<file path="src/rtl/keypad_paddle_ctrl_if.sv">
// rtl/keypad_paddle_ctrl_if.sv - keypad scan inputs and paddle outputs of keypad_paddle_ctrl
interface keypad_paddle_ctrl_if #(
   parameter int unsigned POS_W = 9
);
   logic [3:0]       keys;
   logic             keypressed;
   logic [POS_W-1:0] left_pos;
   logic [POS_W-1:0] right_pos;
   logic             step_l;
   logic             step_r;
   logic             key_valid;
   logic [3:0]       active_key;

   // scanner/game side
   modport master (
      output keys, keypressed,
      input  left_pos, right_pos, step_l, step_r, key_valid, active_key
   );

   // paddle controller side
   modport slave (
      input  keys, keypressed,
      output left_pos, right_pos, step_l, step_r, key_valid, active_key
   );
endinterface

</file>
<file path="src/rtl/keypad_paddle_ctrl.sv">
// rtl/keypad_paddle_ctrl.sv - debounced auto-repeat paddle control from keypad scans; KEYPAD_PADDLE_CENTER_EN maps key 0 to recentre
module keypad_paddle_ctrl #(
   parameter int unsigned DEBOUNCE_CYC  = 250000,
   parameter int unsigned RELEASE_CYC   = 16,
   parameter int unsigned REPEAT_DELAY  = 5000000,
   parameter int unsigned REPEAT_PERIOD = 500000,
   parameter int unsigned POS_W         = 9,
   parameter int unsigned MAX_POS       = 400,
   parameter int unsigned STEP          = 4
) (
   input logic                 clk,
   input logic                 rst,
   keypad_paddle_ctrl_if.slave bus
);

`ifdef KEYPAD_PADDLE_CENTER_EN
   localparam bit CENTER_EN = 1'b1;
`else
   localparam bit CENTER_EN = 1'b0;
`endif

   typedef enum logic [1:0] {IDLE, DEBOUNCE, HELD, REPEAT} state_t;

   localparam int unsigned       REL_W    = $clog2(RELEASE_CYC + 1);
   localparam logic [REL_W-1:0]  REL_LAST = REL_W'(RELEASE_CYC - 1);
   localparam logic [REL_W-1:0]  REL_MAX  = REL_W'(RELEASE_CYC);
   localparam logic [23:0]       DEB_LAST = 24'(DEBOUNCE_CYC - 1);
   localparam logic [23:0]       DLY_LAST = 24'(REPEAT_DELAY - 1);
   localparam logic [23:0]       PER_LAST = 24'(REPEAT_PERIOD - 1);
   localparam logic [POS_W:0]    STEP_W   = (POS_W + 1)'(STEP);
   localparam logic [POS_W:0]    MAX_W    = (POS_W + 1)'(MAX_POS);
   localparam logic [POS_W-1:0]  CENTER   = POS_W'(MAX_POS / 2);

   state_t           state, state_n;
   logic [23:0]      phase_cnt, phase_n;
   logic [REL_W-1:0] rel_cnt, rel_n;
   logic [3:0]       key_q, key_n;
   logic             fire;
   logic             match, press_mapped, released, center_key;

   logic [POS_W-1:0] left_q, right_q;
   logic             step_l_q, step_r_q, key_valid_q;

   function automatic logic is_mapped(input logic [3:0] k);
      return (k == 4'd1) || (k == 4'd7) || (k == 4'd10) || (k == 4'd12) ||
             (CENTER_EN && (k == 4'd0));
   endfunction

   // Widen by one bit so the subtraction cannot wrap before the floor check.
   function automatic logic [POS_W-1:0] pos_up(input logic [POS_W-1:0] p);
      logic [POS_W:0] w;
      w = {1'b0, p};
      if (w < STEP_W) return '0;
      else return POS_W'(w - STEP_W);
   endfunction

   function automatic logic [POS_W-1:0] pos_down(input logic [POS_W-1:0] p);
      logic [POS_W:0] w;
      w = {1'b0, p} + STEP_W;
      if (w > MAX_W) return POS_W'(MAX_W);
      else return POS_W'(w);
   endfunction

   assign match        = bus.keypressed && (bus.keys == key_q);
   assign press_mapped = bus.keypressed && is_mapped(bus.keys);
   assign released     = !match && (rel_cnt >= REL_LAST);
   assign center_key   = CENTER_EN && (key_q == 4'd0);

   // State, latched key and the phase/release timers.
   always_ff @(posedge clk or posedge rst) begin
      if (rst) begin
         state     <= IDLE;
         phase_cnt <= '0;
         rel_cnt   <= '0;
         key_q     <= '0;
      end else begin
         state     <= state_n;
         phase_cnt <= phase_n;
         rel_cnt   <= rel_n;
         key_q     <= key_n;
      end
   end

   // Next state: a new mapped key beats release, release beats a timer expiry.
   always_comb begin
      state_n = state;
      key_n   = key_q;
      phase_n = (phase_cnt == 24'hFF_FFFF) ? phase_cnt : phase_cnt + 24'd1;
      rel_n   = (rel_cnt == REL_MAX) ? rel_cnt : rel_cnt + 1'b1;
      fire    = 1'b0;
      if (match) rel_n = '0;
      case (state)
         IDLE: begin
            phase_n = '0;
            rel_n   = '0;
            if (press_mapped) begin
               key_n   = bus.keys;
               state_n = DEBOUNCE;
            end
         end
         default: begin
            if (press_mapped && !match) begin
               key_n   = bus.keys;
               state_n = DEBOUNCE;
               phase_n = '0;
               rel_n   = '0;
            end else if (released) begin
               state_n = IDLE;
               phase_n = '0;
               rel_n   = '0;
            end else begin
               case (state)
                  DEBOUNCE: begin
                     if (phase_cnt == DEB_LAST) begin
                        fire    = 1'b1;
                        state_n = HELD;
                        phase_n = '0;
                     end
                  end
                  HELD: begin
                     // The recentre key fires once and then just sits in HELD.
                     if (!center_key && (phase_cnt == DLY_LAST)) begin
                        fire    = 1'b1;
                        state_n = REPEAT;
                        phase_n = '0;
                     end
                  end
                  REPEAT: begin
                     if (phase_cnt == PER_LAST) begin
                        fire    = 1'b1;
                        phase_n = '0;
                     end
                  end
                  default: begin
                  end
               endcase
            end
         end
      endcase
   end

   // Paddle positions and step pulses, updated on the same edge as a fire.
   always_ff @(posedge clk or posedge rst) begin
      if (rst) begin
         left_q      <= CENTER;
         right_q     <= CENTER;
         step_l_q    <= 1'b0;
         step_r_q    <= 1'b0;
         key_valid_q <= 1'b0;
      end else begin
         step_l_q    <= 1'b0;
         step_r_q    <= 1'b0;
         key_valid_q <= (state_n == HELD) || (state_n == REPEAT);
         if (fire) begin
            case (key_q)
               4'd1: begin
                  left_q   <= pos_up(left_q);
                  step_l_q <= 1'b1;
               end
               4'd7: begin
                  left_q   <= pos_down(left_q);
                  step_l_q <= 1'b1;
               end
               4'd10: begin
                  right_q  <= pos_up(right_q);
                  step_r_q <= 1'b1;
               end
               4'd12: begin
                  right_q  <= pos_down(right_q);
                  step_r_q <= 1'b1;
               end
               default: begin
                  if (CENTER_EN) begin
                     left_q   <= CENTER;
                     right_q  <= CENTER;
                     step_l_q <= 1'b1;
                     step_r_q <= 1'b1;
                  end
               end
            endcase
         end
      end
   end

   assign bus.left_pos   = left_q;
   assign bus.right_pos  = right_q;
   assign bus.step_l     = step_l_q;
   assign bus.step_r     = step_r_q;
   assign bus.key_valid  = key_valid_q;
   assign bus.active_key = key_q;

endmodule

</file>
<file path="src/flat_wrapper.sv">
// flat-port wrapper written by rule: the top's interface ports become plain ports
module keypad_paddle_ctrl_flat 
#(
   parameter int unsigned DEBOUNCE_CYC  = 250000,
   parameter int unsigned RELEASE_CYC   = 16,
   parameter int unsigned REPEAT_DELAY  = 5000000,
   parameter int unsigned REPEAT_PERIOD = 500000,
   parameter int unsigned POS_W         = 9,
   parameter int unsigned MAX_POS       = 400,
   parameter int unsigned STEP          = 4
)
  (clk, rst, bus_keys, bus_keypressed, bus_left_pos, bus_right_pos, bus_step_l, bus_step_r, bus_key_valid, bus_active_key);
  keypad_paddle_ctrl_if #(.POS_W(POS_W)) bus_i ();
  input logic clk;
  input logic rst;
  input wire logic [$bits(bus_i.keys)-1:0] bus_keys;
  input wire logic [$bits(bus_i.keypressed)-1:0] bus_keypressed;
  output wire logic [$bits(bus_i.left_pos)-1:0] bus_left_pos;
  output wire logic [$bits(bus_i.right_pos)-1:0] bus_right_pos;
  output wire logic [$bits(bus_i.step_l)-1:0] bus_step_l;
  output wire logic [$bits(bus_i.step_r)-1:0] bus_step_r;
  output wire logic [$bits(bus_i.key_valid)-1:0] bus_key_valid;
  output wire logic [$bits(bus_i.active_key)-1:0] bus_active_key;
  assign bus_i.keys = bus_keys;
  assign bus_i.keypressed = bus_keypressed;
  assign bus_left_pos = bus_i.left_pos;
  assign bus_right_pos = bus_i.right_pos;
  assign bus_step_l = bus_i.step_l;
  assign bus_step_r = bus_i.step_r;
  assign bus_key_valid = bus_i.key_valid;
  assign bus_active_key = bus_i.active_key;
  keypad_paddle_ctrl #(.DEBOUNCE_CYC(DEBOUNCE_CYC), .RELEASE_CYC(RELEASE_CYC), .REPEAT_DELAY(REPEAT_DELAY), .REPEAT_PERIOD(REPEAT_PERIOD), .POS_W(POS_W), .MAX_POS(MAX_POS), .STEP(STEP)) u_core (.clk(clk), .rst(rst), .bus(bus_i));
endmodule
</file>
<file path="config.mk">
export PLATFORM = ihp-sg13g2
export DESIGN_NAME = keypad_paddle_ctrl_flat
export DESIGN_NICKNAME = d
export VERILOG_FILES = /design/src/rtl/keypad_paddle_ctrl_if.sv /design/src/rtl/keypad_paddle_ctrl.sv /design/src/flat_wrapper.sv
export SDC_FILE = /design/constraint.sdc
export NUM_CORES = 1
export LEC_CHECK = 0
export ABC_AREA = 1
export BUFFER_PORTS_ARGS = -buffer_cell sg13g2_buf_4
export CAP_MARGIN = 20
export CORE_UTILIZATION = 42
export CTS_BUF_LIST = sg13g2_buf_8
export DETAILED_ROUTE_END_ITERATION = 6
export GPL_ROUTABILITY_DRIVEN = 0
export GPL_TIMING_DRIVEN = 0
export PLACE_DENSITY_LB_ADDON = 0.2
export SETUP_SLACK_MARGIN = 0.3
export SLEW_MARGIN = 20
export SYNTH_ARGS = -nofsm -noshare
export SYNTH_HDL_FRONTEND = slang
export SYNTH_SLANG_ARGS = --single-unit
</file>
<file path="constraint.sdc">
create_clock -name clk -period 2.75 [get_ports clk]
set_input_delay 0.275 -clock clk [delete_from_list [all_inputs] [get_ports clk]]
set_output_delay 0.275 -clock clk [all_outputs]
set_load 0.1 [all_outputs]
</file>
# Word-level counts from Yosys, hierarchy flattened
# Index checks and enable logic that the tools add are counted.
dict set report totals {
  register_bits 56
  input_bits 7
  out_inout_bits 25
  word_cells 99
}
dict set report op_classes {
  add_sub_neg 6
  n_lt_le_gt_ge 5
  eq_ne 21
  muxes 40
  reduce_logical 18
}
# cell count
set op_table {}
lappend op_table {{24-bit two-way mux} 7}
lappend op_table {{24-bit case mux with 3 select lines} 1}
lappend op_table {{9-bit two-way mux} 4}
lappend op_table {{9-bit case mux with 2 select lines} 2}
lappend op_table {{5-bit two-way mux} 5}
lappend op_table {{24-bit by 1-bit adder with 24-bit output, second input constant} 1}
lappend op_table {{24-bit by 18-bit equality test with 1-bit output, second input constant} 1}
lappend op_table {{24-bit by 19-bit equality test with 1-bit output, second input constant} 1}
lappend op_table {{24-bit by 23-bit equality test with 1-bit output, second input constant} 1}
lappend op_table {{24-bit equality test, second input constant} 1}
lappend op_table {{9-bit by 3-bit adder with 10-bit output, second input constant} 2}
lappend op_table {{10-bit by 9-bit > comparator with 1-bit output, second input constant} 2}
lappend op_table {{9-bit by 3-bit < comparator with 1-bit output, second input constant} 2}
lappend op_table {{9-bit by 3-bit subtractor with 9-bit output, second input constant} 2}
lappend op_table {{4-bit equality test, second input constant} 4}
lappend op_table {{2-bit two-way mux} 6}
lappend op_table {{4-bit two-way mux} 3}
lappend op_table {{1-bit two-way mux} 10}
lappend op_table {{2-bit equality test, second input constant} 4}
lappend op_table {{4-bit by 1-bit equality test with 1-bit output, second input constant} 2}
lappend op_table {{4-bit by 3-bit equality test with 1-bit output, second input constant} 2}
lappend op_table {{2-bit AND reduction} 3}
lappend op_table {{2-bit nonzero test} 3}
lappend op_table {{5-bit by 1-bit adder with 5-bit output, second input constant} 1}
lappend op_table {{13 further kinds} 20}

# Longest topological paths before layout
# Gate-level depths: netlist of run 1.
dict set report depth {
  depth_word 10
  depth_mapped 13
  ltp_nobuf 13
}

# Worst setup path after synthesis of run 1
# OpenSTA, ideal clock, no wires.
dict set report synth_timing {
  path_kind {reg-to-reg}
  from {register u_core.key_q[1], in the netlist u_core.bus.active_key[1]}
  to {register u_core.right_q[2], in the netlist u_core.bus.right_pos[2]}
  setup_time_ns 0.129
  arrival_time_ns 1.682
  t_required_ns 2.621
  slack_ns 0.939
  path_stages_with_launch 12
  path_buffers 0
  period_less_slack_ns 1.811
  path_cell_list {dfrbpq_1 -> inv_1 -> nand2_1 -> o21ai_1 -> nor4_1 -> nand3_1 -> nand3_1 -> and2_1 -> nand2_1 -> nor2b_1 -> inv_1 -> o21ai_1}
}
dict set report synth_via {
  elab_chain_cells 8
  word_cells_on_any_way 13
  cone_classes {eq/ne: 3; mux: 4; reduce/logical: 6}
}
# element line
set synth_lines {}
lappend synth_lines {{start: declaration} keypad_paddle_ctrl.sv:37} ;# logic [3:0] key_q, key_n;
lappend synth_lines {{start signal: assignment} keypad_paddle_ctrl.sv:80} ;# key_q <= key_n;
lappend synth_lines {{4-bit equality test} keypad_paddle_ctrl.sv:64} ;# assign match = bus.keypressed && (bus.keys == key_q);
lappend synth_lines {{1-bit logical AND} keypad_paddle_ctrl.sv:64}
lappend synth_lines {{1-bit logical NOT} {keypad_paddle_ctrl.sv:66, keypad_paddle_ctrl.sv:102}}
lappend synth_lines {{1-bit logical AND} keypad_paddle_ctrl.sv:66} ;# assign released = !match && (rel_cnt >= REL_LAST);
lappend synth_lines {{1-bit two-way mux} keypad_paddle_ctrl.sv:107} ;# end else if (released) begin
lappend synth_lines {{1-bit two-way mux} keypad_paddle_ctrl.sv:102} ;# if (press_mapped && !match) begin
lappend synth_lines {{1-bit two-way mux} keypad_paddle_ctrl.sv:92} ;# case (state)
lappend synth_lines {{2-bit AND reduction (no line)} --}
lappend synth_lines {{end signal: assignment} keypad_paddle_ctrl.sv:165} ;# right_q <= pos_up(right_q);
lappend synth_lines {{end signal: assignment} keypad_paddle_ctrl.sv:169} ;# right_q <= pos_down(right_q);
lappend synth_lines {{end: declaration} keypad_paddle_ctrl.sv:41} ;# logic [POS_W-1:0] left_q, right_q;
# Parallel ways exist; a longest one is shown, timed or not.
# A chain may end at the register's enable or synchronous reset.

# Worst setup path after layout of run 1
dict set report layout_timing {
  from {register u_core.phase_cnt[0]}
  to {register u_core.phase_cnt[13]}
}
dict set report layout_via {
  elab_chain_cells 7
  word_cells_on_any_way 13
  cone_classes {add/sub: 1; eq/ne: 4; mux: 8}
}
# element line
set layout_lines {}
lappend layout_lines {{start: declaration} keypad_paddle_ctrl.sv:35} ;# logic [23:0] phase_cnt, phase_n;
lappend layout_lines {{start signal: assignment} keypad_paddle_ctrl.sv:78} ;# phase_cnt <= phase_n;
lappend layout_lines {{24-bit by 1-bit adder with 24-bit output / 24-bit equality test (equally long branches)} keypad_paddle_ctrl.sv:88} ;# phase_n = (phase_cnt == 24'hFF_FFFF) ? phase_cnt : phase_cnt + 24'd1;
lappend layout_lines {{24-bit two-way mux} keypad_paddle_ctrl.sv:88}
lappend layout_lines {{24-bit two-way mux (on tied branches)} {keypad_paddle_ctrl.sv:129, keypad_paddle_ctrl.sv:114, keypad_paddle_ctrl.sv:122}}
lappend layout_lines {{24-bit case mux with 3 select lines (*)} keypad_paddle_ctrl.sv:112} ;# case (state)
lappend layout_lines {{24-bit two-way mux (*)} keypad_paddle_ctrl.sv:107}
lappend layout_lines {{24-bit two-way mux (*)} keypad_paddle_ctrl.sv:102}
lappend layout_lines {{24-bit two-way mux (*)} keypad_paddle_ctrl.sv:92}
lappend layout_lines {{named net u_core.phase_n[13]} keypad_paddle_ctrl.sv:35}
# The timed path passes the listed nets; every way through them passes the cells marked *.

==> results of run 1 <==
-- what timing repair did --
item | in CTS | in global routing
setup endpoints to repair | 0 | 7
setup buffers | 0 | 1
gates resized for setup | 0 | 0
-- registers in the layout, indices dropped and copies added, names as in the netlist --
register / flops
u_core.bus.step_l: 1
u_core.bus.right_pos: 7
u_core.rel_cnt: 4
u_core.state: 1
u_core.bus.key_valid: 1
u_core.bus.step_r: 1
u_core.bus.active_key: 4
u_core.bus.left_pos: 7
u_core.phase_cnt: 24
-- cell families (layout without fill, tap and decap cells) --
| group | after synthesis | count (layout) | synth area share (%) |
|---|---|---|---|
| XOR/XNOR | 21 | 21 | 5.35 |
| other | 1 | 4 | 0.127 |
| AND/OR/NAND/NOR | 205 | 205 | 30.9 |
| buffers and inverters | 78 | 134 | 7.77 |
| AO/OA/AOI/OAI | 79 | 79 | 12.9 |
| flip-flops | 50 | 50 | 43.0 |
-- cells in the mapped netlist --
master | number | area share (%)
o21ai_1 | 38 | 6.0
nor3_1 | 20 | 3.2
buf_4 | 1 | 0.25
nor2b_2 | 1 | 0.22
nor4_1 | 13 | 2.5
inv_1 | 72 | 6.9
nor2b_1 | 7 | 1.1
nand4_1 | 15 | 2.9
xnor2_1 | 20 | 5.1
nand3b_1 | 1 | 0.22
nor4_2 | 1 | 0.38
a21o_1 | 1 | 0.22
nand2_1 | 62 | 7.9
nand3_1 | 23 | 3.7
and3_1 | 1 | 0.22
or2_2 | 1 | 0.19
nor3_2 | 3 | 0.86
nand2_2 | 2 | 0.38
xor2_1 | 1 | 0.25
buf_1 | 5 | 0.64
a21oi_1 | 33 | 5.3
nor2_1 | 48 | 6.1
nand2b_1 | 4 | 0.64
dfrbpq_1 | 50 | 43
tielo | 1 | 0.13
and2_1 | 2 | 0.32
a22oi_1 | 7 | 1.3
nor2_2 | 1 | 0.19
-- worst paths after layout --
kind,from,to,cells past startpoint
worst max-delay path,u_core.phase_cnt[0]$_DFF_PP0_,u_core.phase_cnt[13]$_DFF_PP0_,11
worst min register to register,u_core.rel_cnt[0]$_DFF_PP0_,u_core.rel_cnt[0]$_DFF_PP0_,1
worst min-delay path,u_core.rel_cnt[0]$_DFF_PP0_,u_core.rel_cnt[0]$_DFF_PP0_,1
worst max register to register,u_core.phase_cnt[0]$_DFF_PP0_,u_core.phase_cnt[13]$_DFF_PP0_,11
min in group asynchronous,rst,u_core.phase_cnt[7]$_DFF_PP0_,4
max in group asynchronous,rst,u_core.phase_cnt[20]$_DFF_PP0_,5
-- per-stage QoR --
stage | cells | setup WS, ns | util, %
2_1_floorplan | 437 | 0.939 | -
3_3_place_gp | 464 | 0.752 | 46.4
3_5_place_dp | 477 | 0.539 | 47.1
4_1_cts | 492 | 0.534 | 49.0
5_1_grt | 493 | 0.316 | 49.0
6_report | 493 | 0.522 | 49.0
-- layout make-up --
cell class                      instances  share of cell area (%)
Inverter                               72                    6.07
Clock buffer                            9                    3.29
Clock inverter                          6                   0.505
Multi-Input combinational cell        305                    43.4
Buffer                                  6                   0.786
Sequential cell                        50                    37.9
Timing Repair Buffer                   41                    7.64
Tie cell                                4                   0.449
-- worst max-delay path, delay by kind of cell (launching register included) --
family / cells / cell delay (ns)
AO/OA/AOI/OAI: 1 / 0.09
buffers and inverters: 3 / 0.45
flip-flops: 1 / 0.21
AND/OR/NAND/NOR: 7 / 1.34
-- report_power, final --
group / switching, W / internal, W
clock network: 0.000185 / 0.000248
registers: 0.0000368 / 0.00106
logic: 0.000179 / 0.0000862
-- placed cells by master, fill, tap and decap left out, types with 2 or more instances in the layout --
cell and instances:
buf_4 28, dfrbpq_1 50, nor4_1 13, nand3_1 23, buf_8 9, nand4_1 15, nor2b_1 7, xnor2_1 20
nand2_2 2, and2_1 2, tielo 4, a22oi_1 7, buf_1 19, inv_1 78, nor3_1 20, nor3_2 3
o21ai_1 38, nand2_1 62, nor2_1 48, a21oi_1 33, nand2b_1 4
-- routing by layer --
layer,vias to the layer above,global-route usage (%),wire [µm]
Metal5,-,0,0
Metal4,0,0.0591,582
Metal3,101,10.3,4810
Metal2,1341,17.0,5360
Metal1,1596,-,-
==> flow_metrics.py, run 1 <==
metrics = {
    "global_route": {
        "overflow": 0,
        "grt_pass1_wl_um": 18100,
        "grt_usage_pct": 6.62,
        "grt_pass1_vias": 2929,
        "grt_max_degree": 9,
        "antenna_found_initial": 0,
    },
    "placement": {
        "place_area_um2": 6210,
        "place.port_buffers": 27,
        "dp_hpwl_um": 8510,
    },
    "layout": {
        "ff_latch_area_um2": 2450,
        "nNetsFinal": 496,
        "syn2layout_area_growth_pct": 13.3,
        "drive_gt1_share_pct": 9.33,
        "antenna_cells": 0,
        "multi_input_area_um2": 2800,
        "nFillCells": 806,
        "stdcell_area_um2": 6460,
    },
    "sta": {
        "maxSlewViolCount": 0,
        "drv_fanout": 0,
        "rsz0062_at_grt": "false",
        "min_period_ns": 2.23,
        "fin_crit_sh_pct": 81.0,
        "hold_slack_ns": 0.268,
        "fin_skew_ns": 0.00664,
        "slew_headroom_pct": 84.9,
        "hold_violations": 0,
        "setup_viol": 0,
        "tns_ns": 0,
        "worst_slew_pin_slew_ns": 0.379,
        "max_freq_mhz": 449,
    },
    "cts": {
        "clk_latency_ns": 0.17,
        "cts_made_buffers": 9,
        "cts_tree": "built",
        "path_clk_slew_ns": 0.03,
        "cts_buffer_depth": 2,
        "cts_hold_buf": 0,
        "cts.root.buffer_cell": "buf_8",
        "cts.sinks": 50,
        "htreeDepth": 3,
    },
    "die": {
        "tap_cells": 0,
        "start_util_pct": 43.3,
        "io_pins": 32,
        "rows": 30,
        "dieArea_um2": 23000,
        "fp.dieW_um": 152,
        "die_h_um": 152,
        "coreArea_um2": 13200,
    },
    "logic_synthesis": {
        "ys_types": 28,
        "ys_ff_latch": 50,
        "syn_inst": 434,
        "syn_area_um2": 5700,
        "ys_warn_count": 1,
        "yosysSeqAreaShare_pct": 43.0,
        "avgSynthCellArea_um2": 13.1,
    },
    "worst_setup_path": {
        "cpPeakStageDelay_ns": 0.27,
        "cp-start-kind": "flip-flop",
        "worstSetupEndpointType": "flip-flop",
        "path_class": "flip-flop to flip-flop",
        "crit_chain": "nand2_2 -> nor3_2 -> nand4_1 -> nor3_2 -> nand2_1 -> nor4_2 -> nand2_2 -> buf_1 -> buf_4 -> buf_1 -> a21oi_1",
        "critical_path_required_ns": 2.79,
        "rrSetupSlack_ns": 0.52,
        "crit_fanout": 8,
        "crit_path_top_delay_cell": "nand4_1",
        "critical_path_arrival_ns": 2.27,
    },
    "worst_hold_path": {
        "hp-class": "flip-flop to flip-flop",
    },
    "route": {
        "wl_per_cell_um": 21.8,
        "vias": 3038,
        "post-route-drc-count": 0,
        "dr.pass1.iters": 4,
        "via_per_inst": 6.16,
        "drt_iter0_drc": 197,
        "antenna_left": 0,
        "drt_wl_total_um": 10700,
    },
    "status": {
        "status": "finished clean",
    },
    "flow_run": {
        "max-cap-violations": 0,
    },
    "power": {
        "peakVddDrop_mv": 4.17,
        "p_leak_nw": 445,
        "power_density_nw_per_um2": 278,
        "total_power_w": 0.00180,
    },
}
(Power assumes the default switching activity.)
==> run 2: changes to the inputs <==
==> constraint.sdc (replaced) <==
create_clock -name clk -period 1.9 [get_ports clk]
set_input_delay 0.19 -clock clk [delete_from_list [all_inputs] [get_ports clk]]
set_output_delay 0.19 -clock clk [all_outputs]
set_load 0.1 [all_outputs]
==> run 2 against run 1 <==
  * Clock power grew 47%
  * Wire length grew 7.0%
  * Flip-flop and latch count is the same
  * Register-to-register slack lost 0.18 ns
  * Non-clock buffer count grew 37
  * Critical path depth grew 2
  * Total power grew 48%
  * Maximum frequency grew 43%
  * Cell area grew 9.1%
  * First-iteration DRC count grew 17%
  * Global-route usage is essentially flat
  * Critical path type unchanged
  * Largest cell class unchanged
  * Highest routed layer unchanged
==> flow_metrics.py, run 2 (same netlist as run 1, synthesis figures left out) <==
metrics = {
    "status": {
        "status": "finished clean",
    },
    "route": {
        "via_per_inst": 6.07,
        "wl_per_cell_um": 21.7,
        "post-route-drc-count": 0,
        "drt_wl_total_um": 11500,
        "antenna_left": 0,
        "routed-wl-metal4_um": 525,
        "dr.pass1.iters": 4,
        "metal2_length_um": 6020,
        "drt_iter0_drc": 231,
        "vias": 3225,
        "route.metal3.wl_um": 4950,
    },
    "worst_hold_path": {
        "hold_end": "u_core.bus.active_key[3]$_DFFE_PP0P_",
        "holdPathStages": 2,
        "hp-class": "input port to flip-flop",
        "hold_path_startpoint": "bus_keys[0]",
    },
    "worst_setup_path": {
        "path_class": "flip-flop to flip-flop",
        "reg2reg_to": "u_core.phase_cnt[21]$_DFF_PP0_",
        "critical_path_arrival_ns": 1.62,
        "cp-start-kind": "flip-flop",
        "crit_fanout": 5,
        "rr_startpoint": "u_core.phase_cnt[0]$_DFF_PP0_",
        "rrSetupSlack_ns": 0.35,
        "critical_path_required_ns": 1.96,
        "reg2regPathDepth": 13,
        "worstSetupEndpointType": "flip-flop",
    },
    "layout": {
        "final_common_cell": "inv_1",
        "largest_register_ff_count": 24,
        "stdcell_count": 531,
        "nNetsFinal": 533,
        "regMostFlops": "u_core.phase_cnt",
        "syn2layout_area_growth_pct": 23.6,
        "antenna_cells": 0,
        "final_cell_mix": "inv_1 (67), nand2_1 (56), buf_1 (46)",
        "drive_gt1_share_pct": 19.8,
    },
    "cts": {
        "clk_latency_ns": 0.17,
        "cts.root.buffer_cell": "buf_8",
        "cts.sinks": 50,
        "cts_hold_buf": 0,
        "cts_tree": "built",
        "cts_buffer_depth": 2,
        "cts_made_buffers": 9,
        "htreeDepth": 3,
        "path_clk_slew_ns": 0.03,
    },
    "sta": {
        "hold_violations": 0,
        "maxSlewViolCount": 0,
        "fin_skew_ns": 0.00466,
        "rsz0062_at_grt": "true",
        "drv_fanout": 0,
        "hold_slack_ns": 0.183,
        "worst_slew_pin_slew_ns": 0.310,
        "setup_viol": 0,
        "min_period_ns": 1.55,
        "slew_headroom_pct": 87.6,
        "max_freq_mhz": 644,
        "fin_crit_sh_pct": 81.8,
    },
    "power": {
        "p_leak_nw": 420,
        "peakVddDrop_mv": 4.95,
        "power_density_nw_per_um2": 378,
    },
    "flow_run": {
        "max-cap-violations": 0,
    },
    "global_route": {
        "grt_pass1_vias": 3060,
        "grt_usage_pct": 6.63,
        "grt_pass1_wl_um": 18000,
        "grt_max_degree": 9,
        "antenna_found_initial": 0,
        "overflow": 0,
    },
    "die": {
        "coreArea_um2": 13200,
        "fp.dieW_um": 152,
        "tap_cells": 0,
        "rows": 30,
        "dieArea_um2": 23000,
        "io_pins": 32,
        "start_util_pct": 43.3,
        "die_h_um": 152,
    },
    "placement": {
        "dpl.cell_count": 477,
        "dp_hpwl_um": 8290,
        "place.port_buffers": 27,
    },
}
run 2: cell types whose count changed in the layout (fill, tap and decap cells not counted), sizes merged:
cell and delta:
inv +1, buf +37
run 2: routing by layer:
layer / up-vias / GRT usage (%) / share of wire, %
Metal5: - / 0 / 0
Metal4: 0 / 0.0591 / 4.6
Metal3: 106 / 10.2 / 43
Metal2: 1454 / 17.1 / 52
Metal1: 1665 / - / -
run 2: critical path, stage by stage, from the launching register on:
cell and delay, ns:
dfrbpq_2 0.20, nand2_2 0.06, nor3_2 0.14, nand4_1 0.18, nor3_2 0.14, buf_2 0.11
nand4_1 0.11, buf_4 0.13, nor2_2 0.07, nand3_1 0.10, nand2_1 0.06, nand2_1 0.05
nor2b_1 0.06, nor2b_1 0.03
run 2: metrics by stage:
stage          TNS (ns)  util (%)  setup WS, ns  power, W  cell area, µm²
5_1_grt               0      53.5         0.215   0.00278            7050
2_1_floorplan         0         -         0.304   0.00189            5740
4_1_cts               0      50.5         0.282   0.00264            6650
6_report              0      53.5         0.346   0.00267            7050
3_3_place_gp      -1.10      46.5        -0.102   0.00198            6130
3_5_place_dp      -2.85      47.3        -0.290   0.00199            6230
run 2: area by class of cell:
class | instances | area, µm²
plain buffers | 6 | 81.6
fillers | 771 | 6120
clock inverters | 7 | 38.1
flip-flops and latches | 50 | 2470
repair buffers | 78 | 865
clock buffers | 9 | 212
multi-input cells | 305 | 2940
tie cells | 4 | 29.0
inverters | 72 | 414
run 2: timing repair:
item / CTS / global route
endpoints found under the setup margin: 42 / 44
endpoints found under the hold margin: 0 / 0
gates cloned: 0 / 0
setup buffers: 14 / 24
pin swaps: 7 / 16
gates resized for setup: 17 / 38
run 2: where the power goes:
group	internal, W	switching, W	total (W)
clock network	0.000360	0.000276	0.000636
registers	0.00155	0.0000556	0.00160
logic	0.000153	0.000277	0.000430
run 2: worst max-delay path by stage:
stage	slack (ns)	cells after the start	endpoint	start
2_1_floorplan	0.30	11	u_core.phase_cnt[21]$_DFF_PP0_	u_core.phase_cnt[0]$_DFF_PP0_
3_3_place_gp	-0.10	9	u_core.phase_cnt[8]$_DFF_PP0_	u_core.phase_cnt[0]$_DFF_PP0_
3_5_place_dp	-0.29	11	u_core.phase_cnt[12]$_DFF_PP0_	u_core.phase_cnt[0]$_DFF_PP0_
4_1_cts	0.28	10	u_core.phase_cnt[19]$_DFF_PP0_	u_core.bus.active_key[0]$_DFFE_PP0P_
5_1_grt	0.22	13	u_core.phase_cnt[21]$_DFF_PP0_	u_core.phase_cnt[0]$_DFF_PP0_
6_report	0.35	13	u_core.phase_cnt[21]$_DFF_PP0_	u_core.phase_cnt[0]$_DFF_PP0_
==> run 3: changes to the inputs <==
==> constraint.sdc (replaced) <==
create_clock -name clk -period 1.45 [get_ports clk]
set_input_delay 0.145 -clock clk [delete_from_list [all_inputs] [get_ports clk]]
set_output_delay 0.145 -clock clk [all_outputs]
set_load 0.1 [all_outputs]
==> run 3 against run 2 <==
  * Critical path depth fell by 2
  * Via count is 1.7% higher
  * Total power grew 35%
  * Wire length increased by 3.4%
  * Register-to-register slack got worse by 0.48 ns
  * Sequential power up 31%
  * First-iteration DRC count decreased by 10%
  * Utilization grew 3.0 points
  * The run now ends with negative setup slack unresolved
  * Clock power rose by 29%
==> flow_metrics.py, run 3 (same netlist as run 1, synthesis figures left out) <==
metrics = {
    "worst_setup_path": {
        "worstSetupStartpoint": "u_core.phase_cnt[1]$_DFF_PP0_",
        "crit_fanout": 4,
        "reg2regPathDepth": 11,
        "worstSetupEndpointType": "flip-flop",
        "critical_path_required_ns": 1.50,
        "critical_path_arrival_ns": 1.63,
        "path_class": "flip-flop to flip-flop",
        "rr_startpoint": "u_core.phase_cnt[1]$_DFF_PP0_",
        "rrSetupSlack_ns": -0.13,
        "cp-endpoint": "u_core.phase_cnt[18]$_DFF_PP0_",
        "cp-start-kind": "flip-flop",
        "reg2reg_to": "u_core.phase_cnt[18]$_DFF_PP0_",
    },
    "sta": {
        "fin_skew_ns": 0.00556,
        "setup_slack_ns": -0.130,
        "slew_headroom_pct": 87.4,
        "tns_ns": -1.79,
        "hold_violations": 0,
        "setup_viol": 33,
        "maxSlewViolCount": 0,
        "drv_fanout": 0,
        "rsz0062_at_grt": "true",
        "min_period_ns": 1.58,
        "fin_crit_sh_pct": 109,
        "worst_slew_pin_slew_ns": 0.315,
        "max_freq_mhz": 633,
    },
    "route": {
        "antenna_left": 0,
        "dr.pass1.iters": 4,
        "vias": 3280,
        "drt_iter0_drc": 207,
        "post-route-drc-count": 0,
        "via_per_inst": 5.92,
        "wl_per_cell_um": 21.5,
        "drt_wl_total_um": 11900,
    },
    "power": {
        "sw_frac_of_total_pct": 23.1,
        "power.internal_w": 0.00276,
        "total_power_w": 0.00359,
        "seqPwrFrac_pct": 58.2,
        "clkPwrFrac_pct": 22.8,
        "power_density_nw_per_um2": 483,
        "p_comb_share_pct": 19.0,
        "switchingPower_w": 0.000832,
        "p_leak_nw": 401,
        "peakVddDrop_mv": 9.94,
    },
    "global_route": {
        "overflow": 0,
        "grt_usage_pct": 7.21,
        "metal2_usage_pct": 18.3,
        "grt_pass1_wl_um": 19700,
        "grt_pass1_vias": 3256,
        "antenna_found_initial": 0,
        "busiest_layer": "Metal2",
        "grt_use_metal4_pct": 0.532,
        "use_metal3_pct": 11.0,
        "grt_max_degree": 9,
    },
    "cts": {
        "cts_tree": "built",
        "clk_latency_ns": 0.18,
        "path_clk_slew_ns": 0.03,
        "cts_made_buffers": 9,
        "cts.sinks": 50,
        "cts_buffer_depth": 2,
        "cts.root.buffer_cell": "buf_8",
        "htreeDepth": 3,
    },
    "layout": {
        "nNetsFinal": 556,
        "multi_input_area_um2": 3080,
        "regMostFlops": "u_core.phase_cnt",
        "final_cell_mix": "inv_1 (64), buf_1 (60), nand2_1 (46)",
        "stdcell_area_um2": 7440,
        "largest_register_ff_count": 24,
        "antenna_cells": 0,
        "nFillCells": 749,
        "final_common_cell": "inv_1",
        "stdcell_count": 554,
        "syn2layout_area_growth_pct": 30.6,
        "drive_gt1_share_pct": 27.8,
        "ff_latch_area_um2": 2480,
    },
    "die": {
        "rows": 30,
        "dieArea_um2": 23000,
        "coreArea_um2": 13200,
        "die_h_um": 152,
        "io_pins": 32,
        "start_util_pct": 43.3,
        "fp.dieW_um": 152,
        "tap_cells": 0,
    },
    "status": {
        "status": "complete, but fails checks",
        "violations": "negative setup slack",
    },
    "placement": {
        "dp_slack_ns": -0.582,
        "place.port_buffers": 27,
        "place_area_um2": 6350,
        "dpl.cell_count": 477,
        "dp_hpwl_um": 8520,
    },
    "flow_run": {
        "max-cap-violations": 0,
    },
    "worst_hold_path": {
        "hp-class": "input port to flip-flop",
    },
}
==> run 3: cell count changes in the layout (fill, tap and decap cells not counted), sizes merged <==
cell / before / now
buf: 93 / 116
==> run 3: per-stage QoR <==
| step | hold slack, ns | util (%) |
|---|---|---|
| after floorplan | 0.227 | - |
| after global placement | 0.258 | 47.5 |
| after detailed placement | 0.270 | 48.2 |
| after CTS | 0.118 | 55.2 |
| after global routing | 0.119 | 56.5 |
| final | 0.133 | 56.5 |
==> run 3: cell type report <==
cell class	instances	area share (%)
clock buffer	9	2.85
inverter	72	5.87
buffer	6	0.829
tie	4	0.390
multi-input combinational	305	41.3
timing repair buffer	101	14.9
clock inverter	7	0.512
sequential	50	33.3
==> run 3: how the worst min path moves through the flow <==
stage,cells after the start,from,end,slack (ns)
floorplan,1,bus_keys[0],u_core.bus.active_key[3]$_DFFE_PP0P_,0.23
global placement,1,u_core.rel_cnt[0]$_DFF_PP0_,u_core.rel_cnt[0]$_DFF_PP0_,0.26
detailed placement,1,u_core.rel_cnt[0]$_DFF_PP0_,u_core.rel_cnt[0]$_DFF_PP0_,0.27
CTS,2,bus_keys[0],u_core.bus.active_key[3]$_DFFE_PP0P_,0.12
global route,2,bus_keys[0],u_core.bus.active_key[3]$_DFFE_PP0P_,0.12
finish,2,bus_keys[0],u_core.bus.active_key[3]$_DFFE_PP0P_,0.13
==> run 3: what timing repair did <==
item / CTS / global route
gates resized for setup: 60 / 14
hold buffers: 0 / 0
pin swaps: 21 / 14
setup endpoints to repair: 50 / 50
setup buffers: 47 / 14
endpoints found under the hold margin: 0 / 0
gates cloned: 0 / 0
==> run 3: critical path: stages (launching register included) <==
cell,delay (ns)
dfrbpq_2,0.19
nand2_2,0.06
nor3_2,0.15
nand4_1,0.20
nor3_2,0.13
buf_2,0.11
nand4_1,0.12
buf_4,0.13
buf_1,0.08
nor3_2,0.09
xnor2_1,0.11
a21oi_1,0.07
==> run 3: layer usage <==
layer | part of all wire, % | routed length [µm]
Metal5 | 0.076 | 9
Metal4 | 5.5 | 653
Metal3 | 43 | 5090
Metal2 | 52 | 6140
==> run 3: power by group through the flow <==
| stage | Sequential (W) | Clock (W) | Combinational, W |
|---|---|---|---|
| 2_1_floorplan | 0.00220 | 0 | 0.000293 |
| 3_3_place_gp | 0.00212 | 0 | 0.000497 |
| 3_5_place_dp | 0.00212 | 0 | 0.000510 |
| 4_1_cts | 0.00210 | 0.000838 | 0.000632 |
| 5_1_grt | 0.00210 | 0.000895 | 0.000734 |
| 6_report | 0.00209 | 0.000820 | 0.000681 |
